===== src/rtl/fpga_hdl_demo_if.sv =====
// Pin bundle for the Tiny Tapeout tile: control inputs and display outputs.
// The tile side drives ui_in and reads uo_out.
interface fpga_hdl_demo_if;
    logic [7:0] ui_in;
    logic [7:0] uo_out;

    modport master (output ui_in, input uo_out);
    modport slave  (input ui_in, output uo_out);
endinterface


===== src/rtl/fpga_hdl_demo.sv =====
// Single-digit up/down decimal/hex counter on a seven-segment display,
// stepped by a programmable prescaler; the decimal point blinks per tick.
module fpga_hdl_demo #(
    parameter int unsigned DIVIDER = 10_000_000
) (
    input  logic                  clk,
    input  logic                  rst,
    fpga_hdl_demo_if.slave        io
);

    localparam logic [31:0] P_DIV = 32'(DIVIDER);

    logic [31:0] r_presc;
    logic [3:0]  r_digit;
    logic        r_dp;

    logic        w_pause;
    logic        w_down;
    logic        w_hex;
    logic        w_clear;
    logic [3:0]  w_speed;
    logic [31:0] w_shift;
    logic [31:0] w_last;
    logic        w_tick;
    logic [3:0]  w_max;
    logic [3:0]  w_next;
    logic [6:0]  w_seg;

    assign w_pause = io.ui_in[0];
    assign w_down  = io.ui_in[1];
    assign w_hex   = io.ui_in[2];
    assign w_clear = io.ui_in[3];
    assign w_speed = io.ui_in[7:4];

    // Period never drops below one cycle, even for large speed shifts.
    assign w_shift = P_DIV >> w_speed;
    assign w_last  = (w_shift == 32'd0) ? 32'd0 : w_shift - 32'd1;
    // >= lets a shrinking period wrap immediately instead of overflowing.
    assign w_tick  = !w_pause && (r_presc >= w_last);
    assign w_max   = w_hex ? 4'd15 : 4'd9;

    always_comb begin
        w_next = r_digit;
        if (w_down) begin
            if (r_digit == 4'd0 || r_digit > w_max)
                w_next = w_max;
            else
                w_next = r_digit - 4'd1;
        end else begin
            if (r_digit >= w_max)
                w_next = 4'd0;
            else
                w_next = r_digit + 4'd1;
        end
    end

    always_ff @(posedge clk) begin
        if (rst || w_clear) begin
            r_presc <= 32'd0;
            r_digit <= 4'd0;
            r_dp    <= 1'b0;
        end else if (!w_pause) begin
            if (w_tick) begin
                r_presc <= 32'd0;
                r_digit <= w_next;
                r_dp    <= !r_dp;
            end else begin
                r_presc <= r_presc + 32'd1;
            end
        end
    end

    always_comb begin
        w_seg = 7'h00;
        unique case (r_digit)
            4'h0: w_seg = 7'h3F;
            4'h1: w_seg = 7'h06;
            4'h2: w_seg = 7'h5B;
            4'h3: w_seg = 7'h4F;
            4'h4: w_seg = 7'h66;
            4'h5: w_seg = 7'h6D;
            4'h6: w_seg = 7'h7D;
            4'h7: w_seg = 7'h07;
            4'h8: w_seg = 7'h7F;
            4'h9: w_seg = 7'h6F;
            4'hA: w_seg = 7'h77;
            4'hB: w_seg = 7'h7C;
            4'hC: w_seg = 7'h39;
            4'hD: w_seg = 7'h5E;
            4'hE: w_seg = 7'h79;
            4'hF: w_seg = 7'h71;
        endcase
    end

    assign io.uo_out = {r_dp, w_seg};

endmodule


===== src/flat_wrapper.sv =====
// flat-port wrapper written by rule: the top's interface ports become plain ports
module fpga_hdl_demo_flat 
#(
    parameter int unsigned DIVIDER = 10_000_000
)
  (clk, rst, io_ui_in, io_uo_out);
  fpga_hdl_demo_if io_i ();
  input  logic clk;
  input  logic rst;
  input wire logic [$bits(io_i.ui_in)-1:0] io_ui_in;
  output wire logic [$bits(io_i.uo_out)-1:0] io_uo_out;
  assign io_i.ui_in = io_ui_in;
  assign io_uo_out = io_i.uo_out;
  fpga_hdl_demo #(.DIVIDER(DIVIDER)) u_core (.clk(clk), .rst(rst), .io(io_i));
endmodule

===== config.mk =====
export PLATFORM = ihp-sg13g2
export DESIGN_NAME = fpga_hdl_demo_flat
export DESIGN_NICKNAME = d
export VERILOG_FILES = /design/src/rtl/fpga_hdl_demo_if.sv /design/src/rtl/fpga_hdl_demo.sv /design/src/flat_wrapper.sv
export SDC_FILE = /design/constraint.sdc
export NUM_CORES = 1
export LEC_CHECK = 0
export BUFFER_PORTS_ARGS = -buffer_cell sg13g2_buf_2
export CORE_UTILIZATION = 49
export DETAILED_ROUTE_END_ITERATION = 16
export PLACE_DENSITY = 0.77
export SYNTH_ARGS = -nofsm -noshare
export SYNTH_HDL_FRONTEND = slang
export SYNTH_SLANG_ARGS = --single-unit

===== constraint.sdc =====
create_clock -name clk -period 5 [get_ports clk]
set_clock_uncertainty 0.1 [all_clocks]
set_input_delay 0 -clock clk [delete_from_list [all_inputs] [get_ports clk]]
set_output_delay 0 -clock clk [all_outputs]
set_load 0.005 [all_outputs]

==> results of run 1 <==
==> what timing repair did <==
item / CTS / global route
hold endpoints to repair: 3 / 0
hold buffers: 4 / 0
endpoints found under the setup margin: 0 / 0
setup buffers: 0 / 0
==> how the worst max path moves through the flow <==
stage                                 start                 end  slack, ns
final                     u_core.r_presc[9]     u_core.w_seg[3]       2.57
after global routing      u_core.r_presc[9]     u_core.w_seg[3]       2.35
after CTS                 u_core.r_presc[9]     u_core.w_seg[3]       2.61
after detailed placement        io_ui_in[7]     u_core.w_seg[3]       2.38
after global placement          io_ui_in[7]     u_core.w_seg[3]       2.52
after floorplan           u_core.r_presc[2]  u_core.r_presc[31]       3.04
==> kinds of logic after synthesis <==
logic type / count (synthesis) / synth area share
compound gates: 97 / 0.1652
xor+xnor: 40 / 0.08814
buf+inv: 71 / 0.09998
flops: 44 / 0.3272
mux: 6 / 0.01653
other cells: 1 / 0.001102
simple gates: 225 / 0.3019
==> sequential cells by signal, summed over array words and instances, names as in the netlist <==
register,cells
u_core.w_seg,7
u_core.r_presc,32
u_core.r_dp,1
u_core.r_digit,4
==> power by group <==
group	total (mW)	internal (mW)	switching (mW)
Sequential	0.468	0.468	0.000378
Combinational	0.0651	0.0247	0.0404
Clock	0.147	0.0686	0.0782
==> critical path: cells and delay by family, from the launching register on <==
kind                   cells  cell delay (ns)
AO/OA/AOI/OAI              5             0.82
AND/OR/NAND/NOR            5             0.66
XOR/XNOR                   1             0.12
buffers and inverters      3             0.34
flip-flops                 1             0.23
==> cells in the mapped netlist <==
| library cell | instances | area share |
|---|---|---|
| nand3_1 | 20 | 0.028 |
| or2_1 | 8 | 0.011 |
| inv_2 | 2 | 0.0022 |
| a21o_1 | 12 | 0.023 |
| nand2b_1 | 18 | 0.025 |
| and3_1 | 3 | 0.0058 |
| dfrbpq_1 | 44 | 0.33 |
| a21oi_1 | 20 | 0.028 |
| tiehi | 1 | 0.0011 |
| a22oi_1 | 16 | 0.026 |
| nor3_1 | 19 | 0.026 |
| o21ai_1 | 24 | 0.033 |
| nand2_1 | 25 | 0.028 |
| mux2_1 | 6 | 0.017 |
| buf_8 | 3 | 0.011 |
| nor2_2 | 2 | 0.0033 |
| inv_4 | 2 | 0.0033 |
| nand3b_1 | 3 | 0.0058 |
| inv_1 | 18 | 0.015 |
| and4_1 | 6 | 0.013 |
| xnor2_1 | 29 | 0.064 |
| nor3_2 | 1 | 0.0025 |
| buf_2 | 8 | 0.011 |
| and2_1 | 22 | 0.030 |
| buf_16 | 2 | 0.014 |
| nor2_1 | 64 | 0.071 |
| buf_1 | 32 | 0.035 |
| or3_1 | 4 | 0.0077 |
| buf_4 | 4 | 0.0088 |
| xor2_1 | 11 | 0.024 |
| nand2_2 | 1 | 0.0017 |
| nor2b_1 | 14 | 0.019 |
| nor4_1 | 11 | 0.018 |
| nand4_1 | 4 | 0.0066 |
| a221oi_1 | 21 | 0.046 |
| a21oi_2 | 4 | 0.0088 |
==> metal layers <==
layer / up-vias / share of wire / track usage
Metal1: 1759 / - / -
Metal2: 1580 / 0.54 / 0.2045
Metal3: 145 / 0.39 / 0.1025
Metal4: 2 / 0.070 / 0.004873
Metal5: - / 0.0020 / 0
==> per-stage QoR <==
| step | util | instances | setup WS [ns] |
|---|---|---|---|
| finish | 0.5315 | 543 | 2.569 |
| global route | 0.5315 | 543 | 2.346 |
| CTS | 0.5315 | 543 | 2.609 |
| detailed placement | 0.5149 | 526 | 2.385 |
| global placement | 0.5149 | 526 | 2.523 |
| floorplan | - | 527 | 3.042 |
==> final cells by class <==
| type | instances | share of cell area |
|---|---|---|
| Sequential cell | 44 | 0.3091 |
| Clock inverter | 4 | 0.003123 |
| Timing Repair Buffer | 52 | 0.06375 |
| Multi-Input combinational cell | 368 | 0.5402 |
| Inverter | 22 | 0.01926 |
| Tie cell | 44 | 0.04580 |
| Clock buffer | 9 | 0.01874 |
==> impl_metrics.tcl, run 1 <==
set metrics [dict create \
    cts-root-buf "buf_4" \
    cts_buffers 9 \
    fin_tns_setup_ns 0 \
    design_area_sq_mm 0.006973 \
    rows 30 \
    grt_pass1_wl_mm 20.19 \
    io_buffers 17 \
    hold_path_end "u_core.r_digit[2]" \
    cts_tree "built" \
    cellPowerDensity_mw_per_mm2 97.63 \
    fmax_mhz 411.3 \
    hold_ws_ns 0.1516 \
    overflow 0 \
    maxSlewViolCount 0 \
    start_util 0.5022 \
    avgSynthCellArea_sq_um 13.61 \
    grt_pass1_vias 3434 \
    firstDrtPassIters 4 \
    nets 551 \
    cp.required_ns 4.99 \
    fin_total_pwr_uw 680.7 \
    area_growth_pct 5.839 \
    cts_resized 0 \
    cp.arrival_ns 2.42 \
    detail-route-antenna-nets 0 \
    cp_slowest_cell "dfrbpq_1" \
    startpoint_type "register" \
    synth_cell_type_count 36 \
    grt_setup_unrepaired "no" \
    grt_max_degree 9 \
    placedInstanceArea_sq_mm 0.006755 \
    wl_metal4_microns 833 \
    r2r-end "u_core.w_seg[3]" \
    gp_congestion 0.4889 \
    ir_drop_uv 1506 \
    worst_pin_slew_ns 0.2952 \
    clock_sinks 44 \
    hold_path.startpoint "io_ui_in[2]" \
    relSlewSlack 0.8823 \
    layout-drive-gt1-share 0.06998 \
    slowest_delay_ns 0.23 \
    diodes 0 \
    fp.dieH_microns 151.0 \
    p_leak_nw 404.0 \
    maxCapViolations 0 \
    cts_htree_levels 3 \
    final-hold-violation-count 0 \
    io-pin-count 18 \
    taps 0 \
    antenna_found_initial 0 \
    wl_per_cell_microns 22.01 \
    critPathMaxFanout 8 \
    multi_input_area_sq_mm 0.003767 \
    yosys_warnings 1 \
    layout_common_cells "nor2_1 (64), dfrbpq_1 (44), tiehi (44), buf_1 (31), xnor2_1 (29)" \
    fin_crit_ns 2.431 \
    path_cells "buf_1, nor2b_1, nand2_1, a221oi_1, or3_1, nand4_1, a21o_1, a21o_1, nor4_1, a21oi_2, inv_4, buf_1, xnor2_1, a221oi_1" \
    ff_latch_area_sq_mm 0.002156 \
    fp.dieArea_sq_mm 0.02279 \
    dp_hpwl_mm 9.227 \
    drc 0 \
    period_share 0.4863 \
    wl_metal2_mm 6.455 \
    critical_path_class "register to register" \
    clockBufferDepth 2 \
    setup-violations-final 0 \
    netlist_instances 484 \
    drv_fanout 0 \
    vias 3486 \
    ys_ff_latch 44 \
    clk_pin_slew_ns 0.05 \
    vias_per_cell 6.420 \
    cp-end-kind "register" \
    syn_area_sq_mm 0.006588 \
    hold_depth 5 \
    grt_util_all_layers 0.07485 \
    coreArea_sq_mm 0.01312 \
    synth-seq-area-share 0.3272 \
    rrSetupSlack_ns 2.57 \
    fillers 778 \
    clk_latency_ns 0.22 \
    reg2regPathDepth 14 \
    drt-initial-drc-count 291 \
    status "completed" \
    timing.rr.start "u_core.r_presc[9]" \
    hp-class "input pin to register" \
    wl_mm 11.95 \
    die_w_microns 151.0 \
    final_common_cell "nor2_1" \
    wl_metal3_mm 4.640 \
]
No activity file was read; power rests on OpenSTA's default activity.
==> inputs of run 2 (changes only) <==
==> constraint.sdc (replaced) <==
create_clock -name clk -period 2.3 [get_ports clk]
set_clock_uncertainty 0.1 [all_clocks]
set_input_delay 0 -clock clk [delete_from_list [all_inputs] [get_ports clk]]
set_output_delay 0 -clock clk [all_outputs]
set_load 0.005 [all_outputs]
==> impl_metrics.tcl, run 2 (synthesis gave the netlist of run 1 again) <==
set metrics [dict create \
    status "completed" \
    largest_register_ffs 32 \
    wl_metal4_microns 900 \
    vias 3532 \
    die_w_microns 151.0 \
    crit_top_cell "a21o_1" \
    cp.required_ns 2.29 \
    area_growth_pct 9.309 \
    vias_per_cell 6.251 \
    clock_sinks 44 \
    nets 573 \
    grt_pass1_vias 3394 \
    gp_congestion 0.4952 \
    diodes 0 \
    top_register "u_core.r_presc" \
    wl_mm 11.90 \
    taps 0 \
    grt_setup_unrepaired "no" \
    maxSlewViolCount 0 \
    firstDrtPassIters 5 \
    drv_fanout 0 \
    cts_buffers 9 \
    io_buffers 17 \
    fin_tns_setup_ns 0 \
    cp-end-kind "register" \
    dp_hpwl_mm 9.279 \
    rows 30 \
    cts_tree "built" \
    grt_pass1_wl_mm 20.17 \
    wl_per_cell_microns 21.06 \
    startpoint_type "register" \
    critical_path_class "register to register" \
    fp.dieH_microns 151.0 \
    detail-route-antenna-nets 0 \
    layout-drive-gt1-share 0.08673 \
    antenna_found_initial 0 \
    critPathMaxFanout 6 \
    cp_slowest_cell "dfrbpq_1" \
    slowest_delay_ns 0.24 \
    worst_pin_slew_ns 0.2609 \
    wl_metal2_mm 6.397 \
    fin_crit_ns 2.111 \
    layout_common_cells "nor2_1 (64), buf_1 (48), tiehi (44), dfrbpq_1 (43), xnor2_1 (29)" \
    cp.arrival_ns 2.10 \
    overflow 0 \
    clk_latency_ns 0.23 \
    relSlewSlack 0.8959 \
    drt-initial-drc-count 249 \
    fin_total_pwr_mw 1.491 \
    fin_util 0.5490 \
    clockBufferDepth 2 \
    start_util 0.5022 \
    grt_max_degree 9 \
    hp-class "input pin to register" \
    setup-violations-final 0 \
    period_share 0.9179 \
    placedInstanceArea_sq_mm 0.006953 \
    io-pin-count 18 \
    p_leak_nw 390.5 \
    clk_pin_slew_ns 0.04 \
    ir_drop_uv 2353 \
    coreArea_sq_mm 0.01312 \
    wl_metal3_mm 4.590 \
    final_common_cell "nor2_1" \
    maxCapViolations 0 \
    path_cells "or2_1, a21oi_1, nor4_2, nor2b_1, nand4_1, a21o_1, a21oi_2, buf_1, mux2_1, a21o_1, a21o_1, a22oi_1" \
    placed_cells 548 \
    drc 0 \
    final-hold-violation-count 0 \
    design_area_sq_mm 0.007201 \
    fmax_mhz 473.7 \
    grt_util_all_layers 0.07468 \
    cts-root-buf "buf_4" \
    fp.dieArea_sq_mm 0.02279 \
    cts_htree_levels 3 \
    cellPowerDensity_mw_per_mm2 207.0 \
    final_cell_count_no_fill 565 \
]
==> run 2: stage by stage <==
stage	setup slack (ns)	hold WS, ns
after floorplan	0.3421	0.04631
after global placement	0.1104	0.1218
after detailed placement	0.05338	0.1227
after CTS	0.09986	0.1534
after global routing	0.01591	0.1513
final	0.1889	0.1356
==> run 2: critical path: cells and delay by family, from the launching register on <==
kind                   cells  cell delay, ns
buffers and inverters      1            0.16
AND/OR/NAND/NOR            4            0.58
multiplexers               1            0.19
flip-flops                 1            0.24
AO/OA/AOI/OAI              6            0.72
==> run 2: final timing paths <==
path / from / endpoint / slack (ns) / depth (start not counted)
hold / removal: io_ui_in[1] / u_core.r_digit[0] / 0.14 / 4
setup / recovery: u_core.r_presc[11] / u_core.w_seg[0] / 0.19 / 12
setup reg to reg: u_core.r_presc[11] / u_core.w_seg[0] / 0.19 / 12
hold reg to reg: u_core.r_presc[29] / u_core.r_presc[29] / 0.20 / 1
==> run 2: final cells by class <==
cell class | instances | area [sq um]
clock buffer | 9 | 130.6
clock inverter | 4 | 21.77
fill | 779 | 5917
inverter | 22 | 134.3
multi-input combinational | 368 | 3796
sequential | 44 | 2157
tie | 44 | 319.3
timing repair buffer | 74 | 642.3
==> run 2: what timing repair did <==
| item | CTS | global route |
|---|---|---|
| setup endpoints to repair | 0 | 7 |
| gates resized for setup | 0 | 6 |
| endpoints found under the hold margin | 3 | 0 |
| hold buffers | 4 | 0 |
| setup buffers | 0 | 0 |
==> run 2: power by group <==
part	total, mW	switching [mW]	internal [mW]
Combinational	0.152	0.0904	0.0615
Clock	0.320	0.171	0.149
Sequential	1.02	0.000743	1.02
==> run 2: routing by layer <==
metal | part of all wire | global-route usage
Metal5 | 0.00076 | 0
Metal4 | 0.076 | 0.001015
Metal3 | 0.39 | 0.1037
Metal2 | 0.54 | 0.2059
==> inputs of run 3 (changes only) <==
--- a/config.mk
+++ b/config.mk
@@ -5,6 +5,7 @@
 export SDC_FILE = /design/constraint.sdc
 export NUM_CORES = 1
 export LEC_CHECK = 0
+export ABC_AREA = 1
 export BUFFER_PORTS_ARGS = -buffer_cell sg13g2_buf_2
 export CORE_UTILIZATION = 49
 export DETAILED_ROUTE_END_ITERATION = 16
==> impl_metrics.tcl, run 3 <==
set metrics [dict create \
    syn_area_sq_mm 0.005378 \
    cp-end-kind "register" \
    vias_per_cell 5.418 \
    grt_max_degree 9 \
    gp_congestion 0.4886 \
    power.net_switching_uw 245.9 \
    antenna_found_initial 0 \
    diodes 0 \
    rows 27 \
    critical_path_class "register to register" \
    largest_register_ffs 32 \
    clock_sinks 44 \
    wl_mm 9.132 \
    detail-route-antenna-nets 0 \
    clk_latency_ns 0.23 \
    fp.dieArea_sq_mm 0.01953 \
    clockPowerShare 0.224 \
    worst_pin_slew_ns 0.2691 \
    final-hold-violation-count 0 \
    start_util 0.5059 \
    wl_metal3_mm 3.636 \
    vias 2801 \
    area_growth_pct 14.37 \
    synth_cell_type_count 31 \
    pwr-share-comb 0.072 \
    drv_fanout 0 \
    io-pin-count 18 \
    relSlewSlack 0.8927 \
    period_share 0.9018 \
    taps 0 \
    p_leak_nw 292.6 \
    maxSlewViolCount 0 \
    fin_crit_ns 2.074 \
    swShare 0.1700 \
    synth-seq-area-share 0.4008 \
    grt_util_all_layers 0.06913 \
    rrSetupSlack_ns 0.23 \
    clk_pin_slew_ns 0.05 \
    cp.arrival_ns 2.08 \
    drt-initial-drc-count 159 \
    synth_top_area_cell "dfrbpq_1" \
    top_register "u_core.r_presc" \
    hold_ws_ns 0.02078 \
    fin_total_pwr_mw 1.446 \
    nets 525 \
    netlist.area_leader.share 0.4008 \
    design_area_sq_mm 0.006151 \
    cp.required_ns 2.31 \
    final_cell_count_no_fill 517 \
    hp-class "input pin to register" \
    fin_tns_setup_ns 0 \
    ys_ff_latch 44 \
    overflow 0 \
    layout_common_cells "nand2_1 (74), inv_1 (63), nor2_1 (63), dfrbpq_1 (44), tiehi (44)" \
    critPathMaxFanout 3 \
    layout-drive-gt1-share 0.1083 \
    wl_metal2_mm 5.157 \
    placed_cells 494 \
    cts_tree "built" \
    final_common_cell "nand2_1" \
    fp.dieH_microns 139.8 \
    io_buffers 17 \
    maxCapViolations 0 \
    startpoint_type "register" \
    cellPowerDensity_mw_per_mm2 235.1 \
    ir_drop_uv 2823 \
    power.internal_mw 1.200 \
    firstDrtPassIters 4 \
    synthFlopType "dfrbpq_1" \
    ys_top_cells_by_area "dfrbpq_1 (40%), nand2_1 (10%), nor2_1 (9.0%)" \
    grt_pass1_vias 2750 \
    fillers 644 \
    grt_pass1_wl_mm 15.70 \
    cts_buffers 9 \
    synth_most_common_cell "nand2_1" \
    placedInstanceArea_sq_mm 0.005828 \
    cts_htree_levels 3 \
    netlist_top_cells_count "nand2_1 (77), nor2_1 (67), inv_1 (60), dfrbpq_1 (44), nor3_1 (36)" \
    avgSynthCellArea_sq_um 12.45 \
    setup-violations-final 0 \
    clockBufferDepth 2 \
    status "completed" \
    die_w_microns 139.8 \
    dp_hpwl_mm 7.068 \
    seqPwrFrac 0.704 \
    wl_metal4_microns 339 \
    fmax_mhz 482.1 \
    wl_per_cell_microns 17.66 \
    yosys_warnings 1 \
    drc 0 \
    coreArea_sq_mm 0.01063 \
    netlist_instances 432 \
    cts-root-buf "buf_4" \
]
==> run 3: cell families (layout without fill, tap and decap cells) <==
group                     count (synthesis)  after routing  share of synthesized area
other                                     1             44                   0.001350
and+or+nand+nor                         253            253                     0.3914
xor gates and xnor gates                 11             11                    0.02969
DFF                                      44             44                     0.4008
buffers and inverters                    76            118                    0.09144
AOI/OAI and AO/OA                        47             47                    0.08529
==> run 3: routing by layer <==
| metal | vias up | GRT usage | share of wire |
|---|---|---|---|
| Metal5 | - | 0 | 0 |
| Metal4 | 0 | 0.001437 | 0.037 |
| Metal3 | 62 | 0.09779 | 0.40 |
| Metal2 | 1194 | 0.1890 | 0.56 |
| Metal1 | 1545 | - | - |
==> run 3: power by group through the flow <==
| stage | clock, mW | sequential, mW | combinational, mW |
|---|---|---|---|
| after CTS | 0.339 | 1.02 | 0.101 |
| after global placement | 0 | 1.03 | 0.0953 |
| final | 0.324 | 1.02 | 0.104 |
| after floorplan | 0 | 1.03 | 0.0738 |
| after global routing | 0.374 | 1.02 | 0.120 |
| after detailed placement | 0 | 1.03 | 0.0979 |
==> run 3: critical path, stage by stage (launching register included) <==
cell and delay, ns:
dfrbpq_1 0.19, inv_1 0.07, nor3_2 0.15, inv_1 0.06, nor2_2 0.07, inv_1 0.06
nor2b_2 0.07, nand2_2 0.06, nor2_2 0.07, nand2_2 0.05, nor2_1 0.06, nand3_1 0.09
nand3b_1 0.16, nor4_2 0.16, nand3_1 0.12, nor2_2 0.09, nand2_1 0.09, nor2_2 0.09
a21oi_1 0.08, nor3_1 0.08
==> run 3: through the flow <==
step / setup WS, ns / utilization
2_1_floorplan: 0.3739 / -
3_3_place_gp: 0.001410 / 0.5482
3_5_place_dp: 0.01519 / 0.5482
4_1_cts: 0.04182 / 0.5678
5_1_grt: -0.01727 / 0.5786
6_report: 0.2259 / 0.5786
==> run 3: path summary, 6_finish.rpt <==
path,start,end,cells after the start
hold / removal,rst,u_core.r_digit[2],5
setup / recovery,u_core.r_presc[0],u_core.r_presc[21],19
hold reg to reg,u_core.r_presc[26],u_core.r_presc[26],2
setup reg to reg,u_core.r_presc[0],u_core.r_presc[21],19
==> run 3: area by class of cell <==
type	instances	area (sq um)	area share
Clock inverter	4	21.77	0.003540
Clock buffer	9	130.6	0.02124
Sequential cell	44	2156	0.3504
Tie cell	44	319.3	0.05192
Multi-Input combinational cell	311	2778	0.4516
Inverter	65	368.3	0.05988
Timing Repair Buffer	40	377.4	0.06136
==> run 3: repair_timing <==
| item | 4_1_cts | 5_1_grt |
|---|---|---|
| gates resized for setup | 1 | 11 |
| hold buffers | 3 | 0 |
| setup buffers | 0 | 8 |
| pin swaps | 0 | 3 |
| hold endpoints to repair | 11 | 0 |
| endpoints found under the setup margin | 2 | 10 |
